[config.mk]
export PLATFORM = ihp-sg13g2
export DESIGN_NAME = instr_fetch_unit
export DESIGN_NICKNAME = d
export VERILOG_FILES = /design/src/rtl/instr_fetch_unit.sv
export SDC_FILE = /design/constraint.sdc
export NUM_CORES = 1
export LEC_CHECK = 0
export BUFFER_PORTS_ARGS = -buffer_cell sg13g2_buf_2
export CAP_MARGIN = 15
export CORE_ASPECT_RATIO = 0.8
export CORE_MARGIN = 17
export CORE_UTILIZATION = 25
export CTS_CLUSTER_DIAMETER = 120
export CTS_CLUSTER_SIZE = 8
export DETAILED_ROUTE_END_ITERATION = 8
export GPL_ROUTABILITY_DRIVEN = 0
export PLACE_DENSITY = 0.54
export SLEW_MARGIN = 20
export SYNTH_ARGS = -nofsm -noshare
export SYNTH_HDL_FRONTEND = slang
export SYNTH_SLANG_ARGS = --single-unit
[constraint.sdc]
create_clock -name clock -period 1.75 [get_ports clock]
set_input_delay 0.175 -clock clock [delete_from_list [all_inputs] [get_ports clock]]
set_output_delay 0.175 -clock clock [all_outputs]
set_load 0.05 [all_outputs]
[src/rtl/instr_fetch_unit.sv]
// instr_fetch_unit
//   Upstream fetch stage of the multicycle CPU. Owns the PC, issues one
//   instruction-memory read per instruction, and holds the returned word in
//   the instruction register until the decoder retires it. On retire, the next
//   PC is either pc+4 or the redirect target supplied by the datapath.
//
// Ports:
//   clock, reset_n          - single clock, asynchronous active-low reset
//   imem_req/addr           - read request; address is always the pc register
//   imem_rdata/ready        - read data with a single-cycle strobe
//   ins/ins_valid           - instruction register and its valid flag
//   ins_accept              - decoder retires ins
//   redirect_en/target      - next-PC redirect sampled on retire
//   pc, pc_plus4            - address of ins, and pc+4 (jal link value)
//   fetch_err               - sticky instruction-memory timeout
//   align_err               - sticky misaligned redirect (FETCH_ALIGN_CHECK_EN only)
//
// Build option: define FETCH_ALIGN_CHECK_EN to add the align_err port and
// force redirect targets to word alignment.

module instr_fetch_unit #(
    parameter logic [31:0] RESET_PC       = 32'h0000_0000,
    parameter int          TIMEOUT_CYCLES = 255
) (
    input  logic        clock,
    input  logic        reset_n,
    output logic        imem_req,
    output logic [31:0] imem_addr,
    input  logic [31:0] imem_rdata,
    input  logic        imem_ready,
    output logic [31:0] ins,
    output logic        ins_valid,
    input  logic        ins_accept,
    input  logic        redirect_en,
    input  logic [31:0] redirect_target,
    output logic [31:0] pc,
    output logic [31:0] pc_plus4,
    output logic        fetch_err
`ifdef FETCH_ALIGN_CHECK_EN
    ,
    output logic        align_err
`endif
);

    typedef enum logic [1:0] {
        FETCH = 2'd0,
        HOLD  = 2'd1,
        HALT  = 2'd2
    } state_t;

    localparam logic [7:0] WAIT_LAST = 8'(TIMEOUT_CYCLES - 1);

    state_t      state_q, state_d;
    logic [31:0] pc_q, pc_d;
    logic [31:0] ins_q, ins_d;
    logic [7:0]  wait_cnt_q, wait_cnt_d;
    logic        fetch_err_q, fetch_err_d;
    logic [31:0] redirect_pc;
`ifdef FETCH_ALIGN_CHECK_EN
    logic        align_err_q, align_err_d;
`endif

    always_ff @(posedge clock or negedge reset_n) begin
        if (!reset_n) begin
            state_q     <= FETCH;
            pc_q        <= RESET_PC;
            ins_q       <= 32'h0;
            wait_cnt_q  <= 8'h0;
            fetch_err_q <= 1'b0;
`ifdef FETCH_ALIGN_CHECK_EN
            align_err_q <= 1'b0;
`endif
        end else begin
            state_q     <= state_d;
            pc_q        <= pc_d;
            ins_q       <= ins_d;
            wait_cnt_q  <= wait_cnt_d;
            fetch_err_q <= fetch_err_d;
`ifdef FETCH_ALIGN_CHECK_EN
            align_err_q <= align_err_d;
`endif
        end
    end

`ifdef FETCH_ALIGN_CHECK_EN
    assign redirect_pc = {redirect_target[31:2], 2'b00};
`else
    assign redirect_pc = redirect_target;
`endif

    always_comb begin
        state_d     = state_q;
        pc_d        = pc_q;
        ins_d       = ins_q;
        wait_cnt_d  = wait_cnt_q;
        fetch_err_d = fetch_err_q;
`ifdef FETCH_ALIGN_CHECK_EN
        align_err_d = align_err_q;
`endif
        case (state_q)
            FETCH: begin
                if (imem_ready) begin
                    ins_d      = imem_rdata;
                    wait_cnt_d = 8'h0;
                    state_d    = HOLD;
                end else if (wait_cnt_q == WAIT_LAST) begin
                    fetch_err_d = 1'b1;
                    wait_cnt_d  = 8'h0;
                    state_d     = HALT;
                end else begin
                    wait_cnt_d = wait_cnt_q + 8'd1;
                end
            end
            HOLD: begin
                // Decoder may keep ins here for several cycles (lw/sw).
                if (ins_accept) begin
                    state_d = FETCH;
                    if (redirect_en) begin
                        pc_d = redirect_pc;
`ifdef FETCH_ALIGN_CHECK_EN
                        if (redirect_target[1:0] != 2'b00) align_err_d = 1'b1;
`endif
                    end else begin
                        pc_d = pc_q + 32'd4;
                    end
                end
            end
            HALT:    state_d = HALT;
            default: state_d = HALT;
        endcase
    end

    // Gate with reset_n so the request drops the instant reset asserts,
    // rather than being held high by the FETCH reset state.
    assign imem_req  = (state_q == FETCH) && reset_n;
    assign imem_addr = pc_q;
    assign ins       = ins_q;
    assign ins_valid = (state_q == HOLD);
    assign pc        = pc_q;
    assign pc_plus4  = pc_q + 32'd4;
    assign fetch_err = fetch_err_q;
`ifdef FETCH_ALIGN_CHECK_EN
    assign align_err = align_err_q;
`endif

endmodule

==> results of run 1 <==
[state kept, by name, indices dropped and copies added, names as in the netlist]
name and flops:
fetch_err 1, imem_addr 32, ins 32, state_q 2, wait_cnt_q 8
[repair_timing]
item / in CTS / in global routing
hold buffers: 0 / 0
endpoints found under the setup margin: 19 / 20
pin swaps: 13 / 15
setup buffers: 18 / 24
gates resized for setup: 21 / 23
[worst max-delay path by stage]
stage / startpoint / to / slack (ps)
global placement: imem_addr[12] / pc_plus4[17] / 150
floorplan: imem_addr[2] / pc_plus4[21] / 20
finish: imem_addr[10] / pc_plus4[18] / 70
global route: imem_addr[9] / pc_plus4[18] / -30
CTS: imem_addr[12] / pc_plus4[30] / 1
detailed placement: imem_addr[11] / pc_plus4[17] / 100
[Yosys cell counts, drive strengths merged]
master and instances:
buf 77, dfrbpq 75, o21ai 38, mux2 36, nand2 35, nand3 26
xnor2 23, nor2 20, nand4 17, a21oi 16, inv 14, nand2b 14
nor3 13, a21o 12, and2 11, a22oi 9, a221oi 6, nand3b 6
or4 6, xor2 6, and3 5, nor4 4, and4 3, nor2b 2
or2 1, or3 1
[critical path, delay by kind of cell (launching register included)]
kind / cells / cell delay [ps]
buffers and inverters: 2 / 240
XOR/XNOR: 1 / 120
AND/OR/NAND/NOR: 3 / 660
flip-flops: 1 / 180
[final cells by class]
class                   instances  area, µm²
multi-input cells             310       3490
clock inverters                 5       27.2
repair buffers                299       2680
fillers                      2012      19800
inverters                      14       76.2
flip-flops and latches         75       3710
clock buffers                  27        822
[cells by family (layout without fill, tap and decap cells)]
logic type / after synthesis / count (layout) / share of synthesized area
muxes: 36 / 36 / 0.0835
buffers and inverters: 91 / 345 / 0.0882
xor gates and xnor gates: 29 / 29 / 0.0538
AOI/OAI and AO/OA: 81 / 81 / 0.106
and+or+nand+nor: 164 / 164 / 0.199
DFF: 75 / 75 / 0.470
[power by group through the flow]
| stage | sequential (µW) | combinational [µW] | clock [µW] |
|---|---|---|---|
| 2_1_floorplan | 3520 | 1400 | 0 |
| 3_3_place_gp | 3020 | 2690 | 0 |
| 3_5_place_dp | 3040 | 2690 | 0 |
| 4_1_cts | 3040 | 2740 | 2110 |
| 5_1_grt | 3040 | 2990 | 2180 |
| 6_report | 3000 | 2840 | 2060 |
[stage by stage]
step,setup TNS [ps],setup WS [ps]
2_1_floorplan,0,22.7
3_3_place_gp,0,152
3_5_place_dp,0,104
4_1_cts,0,1.39
5_1_grt,-52.1,-26.6
6_report,0,67.7
[per-layer routing]
layer	up-vias	track usage	share of wire
Metal1	2172	-	-
Metal2	1970	0.160	0.56
Metal3	60	0.103	0.43
Metal4	4	0	0.014
Metal5	-	0	0.00063
==> impl_metrics.csv, run 1 <==
group,metric,value,unit
status,violations,"max-fanout violations",
global_routing,antenna_found_initial,0,
power,p_sw_frac,0.356,
worst_setup_path,path_class,"reg -> out",
place,dpl.hpwl,17.9,mm
worst_setup_path,worstPathRequired,1570,ps
floorplan,die_height,192,µm
yosys,synthCells,476,
global_routing,grt_overflow_total,0,
layout,fin_area,10800,µm²
timing,setup_violations,0,
worst_setup_path,rr_endpoint,"imem_addr[30]",
power,power.total,7900,µW
clocking,cts_buffers,17,
layout,drive_gt1_frac,0.362,
worst_hold_path,whs_path_depth,2,
power,powerDensity,731,nW/µm²
detailed_routing,drc_errors,0,
floorplan,initial_utilization,0.256,
power,ir_drop,7800,µV
job,maxCapViolCount,0,
timing,finalCriticalPeriod,1680,ps
timing,max_freq,594,MHz
power,intPower,5090,µW
floorplan,die_area,44500,µm²
yosys,synth_top_cell_by_area,"dfrbpq_1",
clocking,clockBufferDepth,2,
worst_hold_path,holdPathEnd,"state_q[0]",
layout,finalNonFillerCells,730,
detailed_routing,routed_via_density,5.76,
layout,num-nets-final,786,
timing,fin_crit_sh,0.961,
detailed_routing,dr_wl_metal4,315,µm
timing,slew_violations,0,
worst_setup_path,rr_startpoint,"imem_addr[10]",
clocking,cts_tree,"built",
detailed_routing,wl_metal2,12.5,mm
layout,final_util,0.353,
yosys,syn_nets,545,
detailed_routing,wl_per_cell,30.6,µm
yosys,yosys_warnings,1,
global_routing,grt_pass1_wl,32.4,mm
layout,layout_commonest_cell,"buf_2",
timing,tightestPinTransition,312,ps
place,portBuffers,199,
worst_setup_path,cp_cell_sequence,"nand4_1 > buf_2 > or4_2 > or3_1 > xnor2_1 > buf_8",
yosys,yosysTopAreaCellShare,0.470,
clocking,clock_sinks,75,
yosys,ys_types,33,
detailed_routing,first_pass_iters,4,
layout,most-common-layout-cells,"200 x buf_2, 95 x buf_1, 58 x dfrbpq_1",
worst_hold_path,hp-class,"in -> reg",
yosys,ys_seq_area_frac,0.470,
floorplan,die_x,232,µm
timing,rsz0062_at_grt,"true",
timing,relSlewSlack,0.876,
detailed_routing,first_iter_violations,152,
place,dpl.cell_count,656,
timing,fin_skew,2.61,ps
global_routing,grt_start_max_net_pins,17,
worst_setup_path,cpMaxStageDelayCell,"or4_2",
clocking,cts.htree.levels,4,
yosys,synth_area,7820,µm²
floorplan,rows,41,
power,clock_power_share,0.261,
floorplan,core,30600,µm²
yosys,yosys-top-cells-area,"dfrbpq_1 47%, mux2_1 8.4%, buf_1 6.1%, o21ai_1 4.4%, xnor2_1 4.3%",
worst_setup_path,critPathLaunchType,"flop",
floorplan,nWellTaps,0,
detailed_routing,wl,22.3,mm
global_routing,grt_pass1_vias,4347,
worst_setup_path,crit_fanout,6,
clocking,cts-root-buf,"buf_8",
worst_setup_path,r2r_cells,13,
worst_setup_path,arrival,1510,ps
yosys,syn_avg_cell_area,16.4,µm²
power,total_leakage_power,1.30,µW
detailed_routing,dr_wl_metal3,9.52,mm
power,power.share.sequential,0.380,
worst_hold_path,min_from,"ins_accept",
timing,whs,46.6,ps
clocking,clock_latency,290,ps
global_routing,grt.total_usage,0.0641,
power,p_comb_frac,0.359,
worst_setup_path,critPathCaptureType,"output pin",
floorplan,ios,200,
yosys,synth_seq_cells,75,
timing,hold_viol,0,
status,status,"finished, violations left",
timing,drv_fanout,1,
layout,area_growth,38.1,%
power,p_switching,2810,µW
worst_setup_path,cp_slowest_stage_delay,330,ps
place,place_area,9460,µm²
layout,num_antenna_cells,0,
clocking,clk_pin_slew_worst_paths,30,ps
worst_setup_path,r2r_slack,80,ps
detailed_routing,vias,4206,
detailed_routing,detail-route-antenna-nets,0,
(Power assumes the default switching activity.)
==> run 2, diff against run 1 <==
CORE_ASPECT_RATIO = 1.75   (was 0.8)
==> run 2 against run 1 <==
The flow still finishes with violations (max-fanout violations); clock skew up 1.6 ps; global-route usage about the same; largest cell class unchanged; register-to-register slack better by 300 ps; clock-buffer cell count unchanged; sequential share of layout area about the same; first-iteration DRC count up 51%; utilization down 0.11 points; total power about the same; highest routed layer is now Metal4.
==> impl_metrics.csv, run 2 (synthesis results as in run 1) <==
group,metric,value,unit
status,status,"finished, violations left",
status,violations,"max-fanout violations",
layout,drive_gt1_frac,0.353,
clocking,cts_tree,"built",
worst_setup_path,worstPathRequired,1570,ps
power,p_switching,2800,µW
floorplan,die_height,268,µm
job,maxCapViolCount,0,
power,powerDensity,731,nW/µm²
clocking,clock_sinks,75,
floorplan,rows,61,
global_routing,grt_start_max_net_pins,17,
power,ir_drop,5100,µV
clocking,cts-root-buf,"buf_8",
timing,fin_crit_sh,0.982,
timing,setup_violations,0,
floorplan,die_area,44900,µm²
timing,finalCriticalPeriod,1720,ps
layout,fill_cells,2007,
layout,layout_commonest_cell,"buf_2",
place,portBuffers,199,
global_routing,grt_overflow_total,0,
power,total_leakage_power,1.31,µW
layout,fin_area,10800,µm²
detailed_routing,wl_per_cell,29.6,µm
worst_setup_path,critPathLaunchType,"flop",
layout,area_growth,38.1,%
place,dpl.hpwl,17.5,mm
power,intPower,5100,µW
timing,rsz0062_at_grt,"true",
layout,finalNonFillerCells,725,
floorplan,ios,200,
timing,hold_viol,0,
clocking,cts_buffers,17,
timing,slew_violations,0,
floorplan,die_x,168,µm
worst_setup_path,crit_fanout,3,
floorplan,initial_utilization,0.255,
power,p_comb_frac,0.357,
power,clock_power_share,0.261,
detailed_routing,wl,21.5,mm
timing,relSlewSlack,0.879,
timing,tightestPinTransition,303,ps
worst_hold_path,hp-class,"in -> reg",
detailed_routing,routed_via_density,5.79,
layout,most-common-layout-cells,"192 x buf_2, 95 x buf_1, 61 x dfrbpq_1",
place,dpl.cell_count,665,
global_routing,grt_pass1_wl,32.0,mm
clocking,clockBufferDepth,2,
clocking,clock_latency,290,ps
clocking,cts.htree.levels,4,
timing,whs,37.8,ps
worst_setup_path,arrival,1540,ps
detailed_routing,detail-route-antenna-nets,0,
floorplan,nWellTaps,0,
global_routing,grt_pass1_vias,4347,
timing,fin_skew,4.22,ps
global_routing,grt.total_usage,0.0642,
global_routing,antenna_found_initial,0,
timing,max_freq,582,MHz
clocking,clk_pin_slew_worst_paths,30,ps
worst_setup_path,r2r_slack,380,ps
timing,drv_fanout,1,
detailed_routing,drc_errors,0,
place,place_area,9510,µm²
worst_setup_path,critPathCaptureType,"output pin",
detailed_routing,first_pass_iters,4,
timing,finalSetupTns,0,ps
floorplan,core,30700,µm²
layout,num_antenna_cells,0,
worst_setup_path,path_class,"reg -> out",
layout,num-nets-final,781,
power,p_sw_frac,0.355,
detailed_routing,vias,4199,
detailed_routing,first_iter_violations,230,
power,power.share.sequential,0.382,
==> run 2: changes by cell type in the layout (fill, tap and decap cells not counted), sizes merged <==
cell	change
buf	-5
==> run 2: timing repair <==
item | CTS | global route
resized for setup | 16 | 32
hold buffers | 0 | 0
setup endpoints to repair | 20 | 20
setup buffers | 11 | 17
pin swaps | 9 | 14
==> run 2: worst paths after layout <==
kind	from	to	depth (start not counted)
max in group asynchronous	reset_n	ins[14]	3
hold reg to reg	fetch_err	fetch_err	1
setup / recovery	imem_addr[3]	pc_plus4[30]	7
setup reg to reg	imem_addr[4]	imem_addr[13]	9
min in group asynchronous	reset_n	wait_cnt_q[3]	2
hold / removal	ins_accept	state_q[0]	2
==> run 2: metrics by stage <==
step                      power (µW)  utilization  setup WS (ps)
after floorplan                 4920            -           22.7
after global placement          5710        0.310            193
after detailed placement        5720        0.310            149
after CTS                       7880        0.344          0.680
after global routing            8210        0.352          -95.9
final                           7900        0.352           32.3
==> run 2: cell type report <==
type / count / area (µm²) / share of cell area
Multi-Input combinational cell: 310 / 3490 / 0.323
Clock buffer: 27 / 822 / 0.0761
Inverter: 14 / 76.2 / 0.00706
Sequential cell: 75 / 3700 / 0.343
Clock inverter: 5 / 27.2 / 0.00252
Timing Repair Buffer: 294 / 2690 / 0.249
==> run 2: critical path, stage by stage (launching register included) <==
cell and delay, ps:
dfrbpq_2 190, buf_8 70, nand4_1 150, or4_2 310, nor2_2 80, nand3_1 150
xnor2_1 160, buf_8 130
==> run 2: layer usage <==
metal   wire length [µm]  track usage
Metal5                 0            0
Metal4               206            0
Metal3             10900        0.112
Metal2             10400        0.148
==> run 2: power by group through the flow <==
stage	registers, µW	clock network, µW	logic [µW]
5_1_grt	3060	2180	2970
3_3_place_gp	3000	0	2700
4_1_cts	3010	2110	2760
6_report	3020	2060	2820
3_5_place_dp	3030	0	2690
2_1_floorplan	3520	0	1400
==> run 3, diff against run 2 <==
ABC_CLOCK_PERIOD_IN_PS = 1750   (was not set)
BUFFER_PORTS_ARGS = not set   (was -buffer_cell sg13g2_buf_2)
DONT_BUFFER_PORTS = 1   (was not set)
PLACE_DENSITY = 0.47   (was 0.54)
==> run 3 against run 2 <==
The run ends with negative hold slack, max-fanout violations unresolved; maximum frequency grew 1.3%; flip-flop and latch count is the same; total power down 3.4%; hold slack got worse by 48 ps; wire length is 3.6% lower; first-iteration DRC count increased by 0.87%.
==> impl_metrics.csv, run 3 (synthesis results as in run 1) <==
group,metric,value,unit
floorplan,nWellTaps,0,
clocking,clk_pin_slew_worst_paths,30,ps
power,p_sw_frac,0.354,
timing,fin_skew,16.1,ps
timing,max_freq,590,MHz
detailed_routing,wl,20.7,mm
global_routing,antenna_found_initial,0,
worst_setup_path,critPathCaptureType,"output pin",
layout,fin_area,9980,µm²
floorplan,die_area,44900,µm²
clocking,cts_buffers,17,
floorplan,die_height,268,µm
timing,hold_viol,8,
detailed_routing,routed_via_density,6.41,
power,power.share.sequential,0.423,
worst_setup_path,crit_fanout,7,
layout,most-common-layout-cells,"83 x buf_1, 72 x dfrbpq_1, 38 x o21ai_1",
worst_setup_path,arrival,1520,ps
floorplan,initial_utilization,0.255,
power,powerDensity,764,nW/µm²
clocking,clock_sinks,75,
power,ir_drop,9310,µV
clocking,cts_tree,"built",
detailed_routing,detail-route-antenna-nets,0,
timing,rsz0062_at_grt,"true",
global_routing,busiest_layer,"Metal2",
place,place_area,8280,µm²
detailed_routing,wl_per_cell,35.3,µm
status,violations,"negative hold slack, max-fanout violations",
floorplan,core,30700,µm²
floorplan,die_x,168,µm
timing,drv_fanout,1,
global_routing,grt_pass1_vias,3818,
global_routing,grt_pass1_wl,30.1,mm
layout,area_growth,27.6,%
detailed_routing,dr_wl_metal3,10.4,mm
timing,tightestPinTransition,569,ps
layout,num-nets-final,641,
power,intPower,4920,µW
layout,num_antenna_cells,0,
worst_setup_path,r2r_cells,14,
worst_setup_path,worstPathRequired,1570,ps
place,dp_slack,160,ps
detailed_routing,drc_errors,0,
power,p_comb_frac,0.305,
place,dpl.hpwl,15.1,mm
global_routing,gr-usage-metal3,0.105,
worst_setup_path,critPathLaunchType,"flop",
clocking,clock_latency,300,ps
global_routing,grt_overflow_total,0,
place,portBuffers,0,
clocking,cts.htree.levels,4,
layout,drive_gt1_frac,0.147,
worst_hold_path,hp-class,"in -> async",
layout,final_util,0.326,
job,maxCapViolCount,0,
power,clock_power_share,0.272,
layout,fill_cells,1973,
timing,setup_violations,0,
worst_setup_path,rr_startpoint,"imem_addr[12]",
power,power.total,7630,µW
detailed_routing,dr_wl_metal4,271,µm
global_routing,grt.metal2_usage,0.144,
timing,relSlewSlack,0.773,
worst_setup_path,path_class,"reg -> out",
status,status,"finished, violations left",
global_routing,grt_start_max_net_pins,71,
floorplan,rows,61,
timing,finalCriticalPeriod,1700,ps
global_routing,grt.total_usage,0.0613,
timing,fin_crit_sh,0.969,
timing,whs,-10.2,ps
worst_setup_path,rr_endpoint,"imem_addr[23]",
clocking,cts-root-buf,"buf_8",
power,p_switching,2700,µW
power,total_leakage_power,1.37,µW
detailed_routing,first_pass_iters,4,
detailed_routing,first_iter_violations,232,
worst_setup_path,r2r_slack,60,ps
timing,setup_ws,53.7,ps
floorplan,ios,200,
global_routing,grt.metal4_usage,0.000200,
detailed_routing,wl_metal2,10.0,mm
detailed_routing,vias,3752,
clocking,clockBufferDepth,2,
timing,slew_violations,0,
layout,layout_commonest_cell,"buf_1",
==> run 3: changes by cell type in the layout (fill, tap and decap cells not counted), sizes merged <==
cell / delta
buf: -174
dlygate4sd3: +34
==> run 3: final cells by class <==
cell class,count,area (µm²),area share
clock buffer,27,822,0.0823
multi-input combinational,310,3500,0.351
inverter,14,76.2,0.00763
timing repair buffer,154,1880,0.188
sequential,75,3680,0.369
clock inverter,5,27.2,0.00273
==> run 3: per-layer routing <==
| metal | part of all wire | vias up |
|---|---|---|
| Metal5 | 0 | - |
| Metal4 | 0.013 | 0 |
| Metal3 | 0.50 | 60 |
| Metal2 | 0.48 | 1802 |
| Metal1 | - | 1890 |
==> run 3: worst max path at each step <==
stage	from	end	cells past startpoint
after global routing	imem_addr[13]	pc_plus4[23]	8
after detailed placement	imem_addr[13]	pc_plus4[21]	7
after floorplan	imem_addr[2]	pc_plus4[21]	9
after global placement	imem_addr[13]	pc_plus4[21]	7
final	imem_addr[12]	pc_plus4[23]	8
after CTS	imem_addr[10]	pc_plus4[18]	6
==> run 3: worst max-delay path, cell delays in order (launching register included) <==
cell and delay [ps]:
dfrbpq_2 190, nand4_1 140, buf_1 110, nor4_2 140, buf_4 150, nand4_1 130, buf_2 130, xnor2_1 110
buf_8 140
==> run 3: repair_timing <==
| item | 4_1_cts | 5_1_grt |
|---|---|---|
| setup endpoints to repair | 15 | 20 |
| hold endpoints to repair | 36 | 4 |
| resized for setup | 9 | 18 |
| setup buffers | 9 | 20 |
| hold buffers | 30 | 4 |
| pin swaps | 9 | 15 |
==> run 3: through the flow <==
stage | setup TNS [ps] | instances
floorplan | 0 | 476
global placement | 0 | 490
detailed placement | 0 | 490
CTS | -5.18 | 561
global route | -351 | 585
finish | 0 | 585
==> run 3: power groups by stage <==
stage	clock network [µW]	registers (µW)	logic [µW]
2_1_floorplan	0	3520	1400
3_3_place_gp	0	3230	2260
3_5_place_dp	0	3240	2260
4_1_cts	2110	3220	2330
5_1_grt	2200	3260	2480
6_report	2070	3230	2330
